===== src/rtl/snax_csr_responder.sv =====
// snax_csr_responder: CSR request/response responder with a RW config bank, RO status inputs and a launch handshake.
// Optional stall counter at address NumRwCsr+NumRoCsr+1 when SNAX_CSR_PERF_CNT_EN is defined.
module snax_csr_responder #(
  parameter int NumRwCsr = 8,
  parameter int NumRoCsr = 2
) (
  input  logic                     clk_i,
  input  logic                     rst_ni,
  input  logic [31:0]              csr_req_bits_data_i,
  input  logic [31:0]              csr_req_bits_addr_i,
  input  logic                     csr_req_bits_write_i,
  input  logic                     csr_req_valid_i,
  output logic                     csr_req_ready_o,
  output logic [31:0]              csr_rsp_bits_data_o,
  output logic                     csr_rsp_valid_o,
  input  logic                     csr_rsp_ready_i,
  output logic [32*NumRwCsr-1:0]   csr_reg_set_o,
  output logic                     csr_reg_set_valid_o,
  input  logic                     csr_reg_set_ready_i,
  input  logic [32*NumRoCsr-1:0]   csr_reg_ro_set_i
);

  localparam logic [31:0] LaAddr     = 32'(NumRwCsr + NumRoCsr);
  localparam logic [0:0]  ST_IDLE    = 1'b0;
  localparam logic [0:0]  ST_PENDING = 1'b1;

  logic [0:0]            launch_state;
  logic [32*NumRwCsr-1:0] cfg_q;
  logic                  rsp_vld_p1;
  logic [31:0]           rsp_data_p1;
  logic [31:0]           rd_data_p0;
  logic                  req_fire;
  logic                  wr_fire;
  logic                  rd_fire;
  logic                  launch_fire;

  assign csr_reg_set_valid_o = (launch_state == ST_PENDING);
  assign csr_reg_set_o       = cfg_q;
  assign csr_rsp_valid_o     = rsp_vld_p1;
  assign csr_rsp_bits_data_o = rsp_data_p1;

  // Writes stall while a launch is pending so the config seen by the accelerator stays frozen.
  assign csr_req_ready_o = (!rsp_vld_p1 || csr_rsp_ready_i)
                           && !(csr_req_bits_write_i && csr_reg_set_valid_o);
  assign req_fire    = csr_req_valid_i && csr_req_ready_o;
  assign wr_fire     = req_fire && csr_req_bits_write_i;
  assign rd_fire     = req_fire && !csr_req_bits_write_i;
  assign launch_fire = wr_fire && (csr_req_bits_addr_i == LaAddr) && csr_req_bits_data_i[0];

`ifdef SNAX_CSR_PERF_CNT_EN
  localparam logic [31:0] PaAddr = 32'(NumRwCsr + NumRoCsr + 1);
  logic [31:0] perf_cnt;

  // Counts cycles the accelerator holds off a pending launch; saturates instead of wrapping.
  always_ff @(posedge clk_i or negedge rst_ni) begin
    if (!rst_ni) begin
      perf_cnt <= '0;
    end else if (launch_fire) begin
      perf_cnt <= '0;
    end else if (csr_reg_set_valid_o && !csr_reg_set_ready_i && (perf_cnt != 32'hFFFF_FFFF)) begin
      perf_cnt <= perf_cnt + 32'd1;
    end
  end
`endif

  always_comb begin
    rd_data_p0 = '0;
    for (int k = 0; k < NumRwCsr; k++) begin
      if (csr_req_bits_addr_i == 32'(k)) rd_data_p0 = cfg_q[32*k +: 32];
    end
    for (int k = 0; k < NumRoCsr; k++) begin
      if (csr_req_bits_addr_i == 32'(NumRwCsr + k)) rd_data_p0 = csr_reg_ro_set_i[32*k +: 32];
    end
    if (csr_req_bits_addr_i == LaAddr) rd_data_p0 = {31'b0, csr_reg_set_valid_o};
`ifdef SNAX_CSR_PERF_CNT_EN
    if (csr_req_bits_addr_i == PaAddr) rd_data_p0 = perf_cnt;
`endif
  end

  always_ff @(posedge clk_i or negedge rst_ni) begin
    if (!rst_ni) begin
      cfg_q <= '0;
    end else if (wr_fire) begin
      for (int k = 0; k < NumRwCsr; k++) begin
        if (csr_req_bits_addr_i == 32'(k)) cfg_q[32*k +: 32] <= csr_req_bits_data_i;
      end
    end
  end

  always_ff @(posedge clk_i or negedge rst_ni) begin
    if (!rst_ni) begin
      launch_state <= ST_IDLE;
    end else begin
      case (launch_state)
        ST_IDLE:    if (launch_fire) launch_state <= ST_PENDING;
        ST_PENDING: if (csr_reg_set_ready_i) launch_state <= ST_IDLE;
        default:    launch_state <= ST_IDLE;
      endcase
    end
  end

  // p0 -> p1: single-entry response register, reloads when draining and accepting together.
  always_ff @(posedge clk_i or negedge rst_ni) begin
    if (!rst_ni) begin
      rsp_vld_p1  <= 1'b0;
      rsp_data_p1 <= '0;
    end else if (rd_fire) begin
      rsp_vld_p1  <= 1'b1;
      rsp_data_p1 <= rd_data_p0;
    end else if (csr_rsp_ready_i) begin
      rsp_vld_p1  <= 1'b0;
    end
  end

endmodule

===== config.mk =====
export PLATFORM = ihp-sg13g2
export DESIGN_NAME = snax_csr_responder
export DESIGN_NICKNAME = d
export VERILOG_FILES = /design/src/rtl/snax_csr_responder.sv
export SDC_FILE = /design/constraint.sdc
export NUM_CORES = 1
export LEC_CHECK = 0
export BUFFER_PORTS_ARGS = -buffer_cell sg13g2_buf_2
export CORE_MARGIN = 22
export CORE_UTILIZATION = 52
export DETAILED_ROUTE_END_ITERATION = 8
export GPL_ROUTABILITY_DRIVEN = 0
export MAX_ROUTING_LAYER = Metal4
export PLACE_DENSITY = 0.79
export SYNTH_ARGS = -nofsm -noshare
export SYNTH_HDL_FRONTEND = slang
export SYNTH_SLANG_ARGS = --single-unit

===== constraint.sdc =====
create_clock -name clk_i -period 1.75 [get_ports clk_i]
set_input_delay 0.175 -clock clk_i [delete_from_list [all_inputs] [get_ports clk_i]]
set_output_delay 0.175 -clock clk_i [all_outputs]
set_load 0.05 [all_outputs]

==> results.py, run 1 <==
metrics = {
    "cts": {
        "cts.path.max_buffers": 3,
        "cts_tree": "done",
        "cts_setup_buffers": 0,
        "hold_buffers": 0,
        "clkTransAtPathRegs_ns": 0.02,
        "cts-root-buf": "buf_8",
        "insertion_delay_ns": 0.31,
        "htreeDepth": 3,
        "cts_sinks": 290,
        "cts_resized": 0,
        "cts_buffers": 46,
    },
    "power_and_ir_drop": {
        "power.internal_uw": 13100,
        "total_leakage_power_uw": 1.16,
        "p_sw_share_pct": 16.0,
        "p_comb_share_pct": 4.6,
        "p_switching_uw": 2490,
        "power.density_nw_per_um2": 503,
        "pwr-share-seq_pct": 58.7,
        "clkPwrFrac_pct": 36.7,
        "ir_worst_vdd_mv": 25.0,
    },
    "floorplan": {
        "pin_count": 425,
        "die_w_um": 257,
        "die_h_um": 257,
        "start_util_pct": 52.4,
        "tap_cells": 0,
        "die-area_um2": 66000,
        "fp.coreArea_um2": 45000,
        "rows": 56,
    },
    "detailed_routing": {
        "dr_wl_metal4_um": 3220,
        "num_vias": 10800,
        "drc": 0,
        "ant_nets": 0,
        "drt-initial-drc-count": 910,
        "wire_per_inst_um": 43.9,
        "avgViaCountPerCell": 6.85,
        "wl_metal2_um": 32900,
        "highest_layer": "Metal4",
        "routed_wl_um": 68900,
        "drt_first_pass_iters": 4,
        "route.metal3.wl_um": 32700,
    },
    "global_routing": {
        "antenna_found_initial": 0,
        "grt_overflow": 0,
        "grt_usage_pct": 18.5,
        "grt_pass1_vias": 11200,
        "grt_pass1_wl_um": 97600,
        "grt_max_degree": 9,
    },
    "sta": {
        "hold_ws_ns": 0.0902,
        "fin_crit_sh_pct": 91.2,
        "fin_tns_setup_ns": 0,
        "finalHoldViolCount": 0,
        "worst_pin_slew_ns": 0.275,
        "drv_fanout": 0,
        "finalSetupViolCount": 0,
        "clock_skew_ns": 0.00508,
        "slew_viol_final": 0,
        "rsz0062_at_grt": "no",
        "relSlewSlack_pct": 89.0,
        "fmaxAchievable_ghz": 0.626,
        "min_period_ns": 1.60,
    },
    "worst_setup_path": {
        "start_kind": "input pin",
        "critical_path.max_fanout": 8,
        "crit_type": "input pin to register",
        "critPathRequiredTime_ns": 1.92,
        "crit_arrival_ns": 1.77,
        "cp-end-kind": "register",
    },
    "final_layout": {
        "nets": 1701,
        "syn_to_final_growth_pct": 31.5,
        "diodes": 0,
        "drive_above_1_share_pct": 37.5,
    },
    "worst_hold_path": {
        "min_path_type": "input pin to register",
    },
    "outcome": {
        "status": "complete, no violations",
    },
    "logic_synthesis": {
        "synth.net_count": 1140,
        "synthCells": 1006,
        "synth_area_um2": 23600,
        "synth_top_area_share_pct": 60.3,
        "synth_top_area_cell": "dfrbpq_1",
        "synth_area_leaders": "dfrbpq_1, mux2_1, a22oi_1",
        "ys_warn_count": 1,
        "yosysSeqAreaShare_pct": 60.3,
        "ys_types": 23,
        "ys_ff_latch": 290,
        "syn_avg_cell_area_um2": 23.4,
    },
    "place": {
        "io_buffer_count": 424,
        "hpwl_um": 54400,
    },
    "flow_run": {
        "max_cap_violations": 0,
    },
}
## worst paths after layout
check | cells past startpoint | end | start | slack [ns]
max in group asynchronous | 4 | csr_reg_set_o[26] | rst_ni | 0.99
setup reg to reg | 7 | csr_reg_set_o[59] | csr_rsp_valid_o | 0.21
hold / removal | 4 | csr_rsp_valid_o | csr_rsp_ready_i | 0.09
hold reg to reg | 2 | csr_rsp_bits_data_o[1] | csr_rsp_bits_data_o[1] | 0.30
min in group asynchronous | 2 | csr_reg_set_o[226] | rst_ni | 0.30
setup / recovery | 10 | csr_rsp_bits_data_o[6] | csr_req_bits_addr_i[27] | 0.15
## cells in the mapped netlist (all sizes together)
cell and n:
dfrbpq 290, mux2 256, a22oi 131, buf 108, inv 34, and2 32, and4 32, a21oi 31
a221oi 31, nor4 17, nor2b 13, nand3 8, nor3 8, nand2 4, nand4 3, or2 3
nand2b 2, nor2 2, nand3b 1
## layer usage
layer	track usage, %	vias up
Metal1	-	5113
Metal2	31.8	5191
Metal3	22.4	448
Metal4	0.306	0
Metal5	-	-
## layout by cell type (no fill, tap or decap), types with 8 or more instances in the layout
master and instances:
buf_8 61, and4_1 32, buf_1 92, buf_2 464, a221oi_1 31, nor4_1 8
nand3_1 8, dfrbpq_1 290, inv_1 34, and2_1 32, nor4_2 9, nor2b_1 13
buf_16 41, buf_4 13, a22oi_1 131, a21oi_1 31, mux2_1 256, nor3_1 8
## sequential cells by signal, summed over array words and instances, names as in the netlist
register and cells:
csr_rsp_bits_data_o 32, csr_rsp_valid_o 1, csr_reg_set_o 256, csr_reg_set_valid_o 1
## critical path, cell delays in order
cell     delay, ns
buf_2         0.06
nor4_1        0.17
nand4_1       0.19
buf_4         0.15
buf_1         0.13
nor3_1        0.24
buf_1         0.30
a22oi_1       0.14
and4_1        0.13
a22oi_1       0.08
## per-stage QoR
stage / util (%) / area, um^2 / worst slack, ns / cells / total power (uW)
finish: 68.9 / 31000 / 0.153 / 1569 / 15600
detailed placement: 64.3 / 28900 / -0.115 / 1519 / 9930
global placement: 64.3 / 28900 / -0.0899 / 1519 / 9910
CTS: 68.9 / 31000 / 0.195 / 1569 / 15600
global route: 68.9 / 31000 / 0.0285 / 1569 / 15900
floorplan: - / 23600 / 0.140 / 1006 / 9560
## power groups by stage
| stage | registers, uW | clock network [uW] | logic, uW |
|---|---|---|---|
| 2_1_floorplan | 9400 | 0 | 157 |
| 3_3_place_gp | 9210 | 0 | 699 |
| 3_5_place_dp | 9220 | 0 | 714 |
| 4_1_cts | 9140 | 5710 | 717 |
| 5_1_grt | 9150 | 5940 | 767 |
| 6_report | 9150 | 5720 | 721 |
## layout make-up
class                      count  area [um^2]
fill                        1900        14000
inverter                      34          185
multi-input combinational    574         8240
timing repair buffer         621         6290
sequential                   290        14200
clock buffer                  50         2070
## logic make-up (layout without fill, tap and decap cells)
family                 count (synthesis)  after routing  synth area share [%]
flip-flops                           290            290                  60.3
AND/OR/NAND/NOR                      125            125                  6.09
multiplexers                         256            256                  19.7
buffers and inverters                142            705                  4.80
AO/OA/AOI/OAI                        193            193                  9.13
No activity file was read; power rests on OpenSTA's default activity.
==> run 2: changes to the inputs <==
- CORE_UTILIZATION: 52 -> 47
- PLACE_DENSITY: 0.79 -> 0.75
- clock period: 1.75 -> 1.3 ns (I/O delays scaled with it)
==> run 2 against run 1 <==
Effect of this change:
- the run now ends with negative setup slack unresolved
- non-clock buffer count grew 73
- routed wire length grew 5.5%
- total power rose by 35%
- sequential cell count stayed put
- die area is 8.8% higher
- cell count is 4.7% higher
- global-route usage fell by 1.1 points
- combinational power rose by 44%
- clock power rose by 35%
- via count rose by 5.7%
- first-iteration DRC count is 7.9% higher
- critical path type unchanged
- critical endpoint is now csr_reg_set_o[204]
==> results.py, run 2 (synthesized netlist as in run 1, its figures left out) <==
metrics = {
    "worst_setup_path": {
        "cp-end-kind": "register",
        "rrSetupSlack_ns": 0.05,
        "critPathRequiredTime_ns": 1.48,
        "crit_chain": "buf_8 -> nor4_2 -> nand3_1 -> buf_8 -> buf_8 -> nor4_2 -> nor2b_2 -> buf_8 -> buf_16 -> mux2_1",
        "slowest_delay_ns": 0.23,
        "r2r-end": "csr_reg_set_o[204]",
        "r2r_start": "csr_rsp_valid_o",
        "critical_path.max_fanout": 8,
        "crit_arrival_ns": 1.53,
        "crit_slowest_cell": "nor2b_2",
        "cp_top_family": "simple AND/OR/NAND/NOR gates",
        "reg2regPathDepth": 8,
        "endpoint": "csr_reg_set_o[204]",
        "cp-startpoint": "csr_req_bits_addr_i[9]",
        "start_kind": "input pin",
        "critPathMostFrequentCell": "buf_8",
        "critPathBufInv": 5,
        "crit_cells": 10,
        "crit_type": "input pin to register",
    },
    "final_layout": {
        "final_cell_mix": "buf_2, dfrbpq_1, mux2_1",
        "nFillCells": 2156,
        "final_core_util_pct": 66.4,
        "syn_to_final_growth_pct": 40.5,
        "mostFrequentLayoutCell": "buf_2",
        "diodes": 0,
        "multi_input_area_um2": 8360,
        "drive_above_1_share_pct": 40.5,
        "nets": 1774,
        "stdcell_count": 1642,
        "register_area_um2": 14200,
        "largest_reg_flops": 256,
    },
    "outcome": {
        "violations": "negative setup slack",
        "status": "complete, but fails checks",
    },
    "place": {
        "hpwl_um": 56200,
        "dp_slack_ns": -0.444,
        "io_buffer_count": 424,
        "dp_cells": 1555,
    },
    "cts": {
        "insertion_delay_ns": 0.31,
        "cts.path.max_buffers": 3,
        "cts-root-buf": "buf_8",
        "cts_tree": "done",
        "htreeDepth": 3,
        "clkTransAtPathRegs_ns": 0.03,
        "cts_buffers": 46,
        "cts_sinks": 290,
    },
    "floorplan": {
        "die_w_um": 268,
        "start_util_pct": 47.3,
        "fp.coreArea_um2": 49900,
        "rows": 59,
        "pin_count": 425,
        "die-area_um2": 71800,
        "tap_cells": 0,
        "die_h_um": 268,
    },
    "sta": {
        "relSlewSlack_pct": 89.9,
        "setup_ws_ns": -0.0530,
        "finalHoldViolCount": 0,
        "finalSetupViolCount": 56,
        "fin_tns_setup_ns": -1.18,
        "min_period_ns": 1.35,
        "clock_skew_ns": 0.0103,
        "drv_fanout": 0,
        "rsz0062_at_grt": "yes",
        "worst_pin_slew_ns": 0.254,
        "fin_crit_sh_pct": 104,
        "fmaxAchievable_ghz": 0.739,
        "slew_viol_final": 0,
    },
    "global_routing": {
        "antenna_found_initial": 0,
        "grt_max_degree": 9,
        "grt_pass1_wl_um": 101000,
        "grt_usage_pct": 17.4,
        "grt.metal4_usage_pct": 0.787,
        "grt_overflow": 0,
        "grt_pass1_vias": 11400,
        "top_usage_layer": "Metal2",
        "use_metal3_pct": 20.0,
        "grt_util_metal2_pct": 30.7,
    },
    "detailed_routing": {
        "drc": 0,
        "ant_nets": 0,
        "drt_first_pass_iters": 4,
        "avgViaCountPerCell": 6.92,
        "wire_per_inst_um": 44.2,
        "routed_wl_um": 72700,
        "drt-initial-drc-count": 982,
        "num_vias": 11400,
    },
    "power_and_ir_drop": {
        "power.density_nw_per_um2": 636,
        "total_leakage_power_uw": 1.39,
        "power_uw": 21100,
        "ir_worst_vdd_mv": 12.4,
    },
    "worst_hold_path": {
        "min_path_type": "input pin to async pin",
    },
    "flow_run": {
        "max_cap_violations": 0,
    },
}
## run 2: cell count changes in the layout (fill, tap and decap cells not counted), sizes merged
cell	change
buf	+73
## run 2: layer usage
layer	vias to the layer above	routed length (um)	part of all wire, %
Metal1	5259	-	-
Metal2	5572	36600	50
Metal3	537	32200	44
Metal4	0	3810	5.2
Metal5	-	0	0
## run 2: stage by stage
stage / cell area [um^2] / hold WS, ns
finish: 33100 / 0.0506
global route: 33100 / 0.00710
CTS: 32000 / 0.0206
detailed placement: 29800 / 0.288
global placement: 29800 / 0.287
floorplan: 23700 / 0.227
## run 2: timing repair
action	CTS	global route
hold buffers	0	0
setup buffers	2	36
pin swaps	2	53
hold endpoints to repair	0	0
gates resized for setup	15	76
endpoints found under the setup margin	166	237
## run 2: worst min path at each step
stage / startpoint / to / slack [ns] / depth (start not counted)
4_1_cts: rst_ni / csr_reg_set_o[233] / 0.02 / 1
2_1_floorplan: rst_ni / csr_reg_set_o[0] / 0.23 / 0
3_3_place_gp: csr_rsp_bits_data_o[27] / csr_rsp_bits_data_o[27] / 0.29 / 2
3_5_place_dp: csr_rsp_bits_data_o[4] / csr_rsp_bits_data_o[4] / 0.29 / 2
5_1_grt: rst_ni / csr_reg_set_o[233] / 0.007 / 1
6_report: rst_ni / csr_reg_set_o[105] / 0.05 / 1
## run 2: power by group
group          switching [uW]  total, uW  internal, uW
combinational             695       1040           347
clock                    2660       7730          5070
sequential               59.5      12300         12300
total                    3410      21100         17700
## run 2: layout make-up
class                   instances  share of cell area, %
inverters                      34                  0.559
flip-flops and latches        290                   42.9
clock buffers                  50                   6.25
multi-input cells             574                   25.2
repair buffers                694                   25.1
## run 2: worst register-to-register path, stage delays in order, from the launching register on
cell and delay [ns]:
dfrbpq_2 0.19, a22oi_1 0.12, nand3_1 0.11, buf_4 0.10
buf_8 0.09, nor2b_2 0.13, buf_8 0.14, buf_16 0.09
mux2_1 0.16
==> run 3: changes to the inputs <==
- BUFFER_PORTS_ARGS: -buffer_cell sg13g2_buf_2 -> default
- CORE_UTILIZATION: 47 -> 56
- DONT_BUFFER_PORTS: default -> 1
==> run 3 against run 2 <==
Effect of this change:
- the run ends with negative hold slack, negative setup slack unresolved
- via count fell by 18%
- register-to-register slack got worse by 0.09 ns
- critical path depth fell by 2
- setup slack better by 0.017 ns
- first-iteration DRC count down 20%
- non-clock buffer count down 472
- routed wire length down 12%
- sequential power barely moved
- total power decreased by 2.1%
- global-route usage is 0.69 points higher
- die area fell by 14%
==> results.py, run 3 (synthesized netlist as in run 1, its figures left out) <==
metrics = {
    "power_and_ir_drop": {
        "total_leakage_power_uw": 1.11,
        "clkPwrFrac_pct": 37.2,
        "power.internal_uw": 17500,
        "p_comb_share_pct": 1.8,
        "power_uw": 20700,
        "p_switching_uw": 3160,
        "ir_worst_vdd_mv": 7.29,
        "pwr-share-seq_pct": 61.0,
        "power.density_nw_per_um2": 727,
        "p_sw_share_pct": 15.3,
    },
    "worst_setup_path": {
        "critical_path.max_fanout": 8,
        "crit_arrival_ns": 1.52,
        "critPathRequiredTime_ns": 1.48,
        "cp-end-kind": "register",
        "start_kind": "register",
        "crit_type": "register to register",
    },
    "final_layout": {
        "final_cell_mix": "dfrbpq_1, mux2_1, a22oi_1",
        "syn_to_final_growth_pct": 20.4,
        "nets": 1302,
        "largest_reg_flops": 256,
        "mostFrequentLayoutCell": "dfrbpq_1",
        "final_core_util_pct": 67.9,
        "diodes": 0,
        "drive_above_1_share_pct": 15.9,
        "stdcell_count": 1170,
    },
    "detailed_routing": {
        "wl_metal2_um": 31600,
        "ant_nets": 0,
        "drt_first_pass_iters": 5,
        "dr_wl_metal4_um": 1760,
        "drt-initial-drc-count": 784,
        "num_vias": 9332,
        "avgViaCountPerCell": 7.98,
        "wire_per_inst_um": 54.3,
        "drc": 0,
        "routed_wl_um": 63600,
        "route.metal3.wl_um": 30200,
    },
    "global_routing": {
        "grt_pass1_wl_um": 89400,
        "antenna_found_initial": 0,
        "grt_overflow": 0,
        "grt_pass1_vias": 9535,
        "grt_usage_pct": 18.1,
        "grt_max_degree": 291,
    },
    "cts": {
        "htreeDepth": 3,
        "cts.path.max_buffers": 3,
        "insertion_delay_ns": 0.31,
        "cts_tree": "done",
        "clkTransAtPathRegs_ns": 0.03,
        "cts-root-buf": "buf_8",
        "cts_buffers": 46,
        "cts_sinks": 290,
    },
    "sta": {
        "rsz0062_at_grt": "yes",
        "setup_ws_ns": -0.0362,
        "drv_fanout": 0,
        "fin_crit_sh_pct": 103,
        "slew_viol_final": 0,
        "relSlewSlack_pct": 86.8,
        "hold_ws_ns": -0.0292,
        "fmaxAchievable_ghz": 0.748,
        "min_period_ns": 1.34,
        "worst_pin_slew_ns": 0.332,
        "finalSetupViolCount": 51,
        "finalHoldViolCount": 4,
        "clock_skew_ns": 0.0167,
    },
    "place": {
        "io_buffer_count": 0,
        "dp_cells": 1080,
        "hpwl_um": 47600,
    },
    "floorplan": {
        "die-area_um2": 62100,
        "pin_count": 425,
        "die_w_um": 249,
        "tap_cells": 0,
        "die_h_um": 249,
        "rows": 54,
        "start_util_pct": 56.4,
        "fp.coreArea_um2": 41800,
    },
    "worst_hold_path": {
        "min_path_type": "input pin to async pin",
    },
    "outcome": {
        "status": "complete, but fails checks",
        "violations": "negative hold slack, negative setup slack",
    },
    "flow_run": {
        "max_cap_violations": 0,
    },
}
[run 3: per-layer routing]
layer,share of wire [%],track usage (%),vias up
Metal5,0,-,-
Metal4,2.8,0.163,0
Metal3,48,21.8,335
Metal2,50,31.4,4691
Metal1,-,-,4306
[run 3: power by group through the flow]
stage	logic [uW]	clock network [uW]	registers, uW
floorplan	212	0	12700
global placement	216	0	12700
detailed placement	227	0	12700
CTS	361	7670	12600
global route	410	8000	12600
finish	379	7690	12600
[run 3: final cells by class]
class,instances,area (um^2)
clock buffer,50,2070
fill,1693,13400
inverter,34,185
multi-input combinational,574,8290
sequential,290,14200
timing repair buffer,222,3640
[run 3: path summary, 6_finish.rpt]
kind | from | end | slack (ns) | depth (start not counted)
max | csr_rsp_valid_o | csr_reg_set_o[2] | -0.04 | 8
max in group asynchronous | rst_ni | csr_reg_set_o[48] | 0.84 | 1
min in group clk_i | csr_reg_ro_set_i[23] | csr_rsp_bits_data_o[23] | 0.06 | 3
min | rst_ni | csr_reg_set_o[239] | -0.03 | 0
min reg2reg | csr_rsp_valid_o | csr_rsp_valid_o | 0.33 | 2
max reg2reg | csr_rsp_valid_o | csr_reg_set_o[2] | -0.04 | 8
[run 3: timing repair]
action                     4_1_cts  5_1_grt
setup buffers                    0        3
hold buffers                    36        1
setup endpoints to repair        7      242
resized for setup                1       22
pin swaps                        0        9
hold endpoints to repair       258        5
[run 3: critical path, stage by stage, from the launching register on]
cell and delay [ns]:
dfrbpq_2 0.19, a22oi_1 0.15, nand3_1 0.16, buf_4 0.14, buf_1 0.09, nor2b_2 0.10, buf_8 0.12, buf_2 0.11
mux2_1 0.17
[run 3: per-stage QoR]
step	setup TNS (ns)	setup slack, ns	cell area (um^2)
3_3_place_gp	-58.39	-0.292	25500
4_1_cts	-0.0399	-0.0120	28200
2_1_floorplan	-47.43	-0.181	23700
3_5_place_dp	-62.27	-0.325	25500
5_1_grt	-3.42	-0.0655	28400
6_report	-0.779	-0.0362	28400
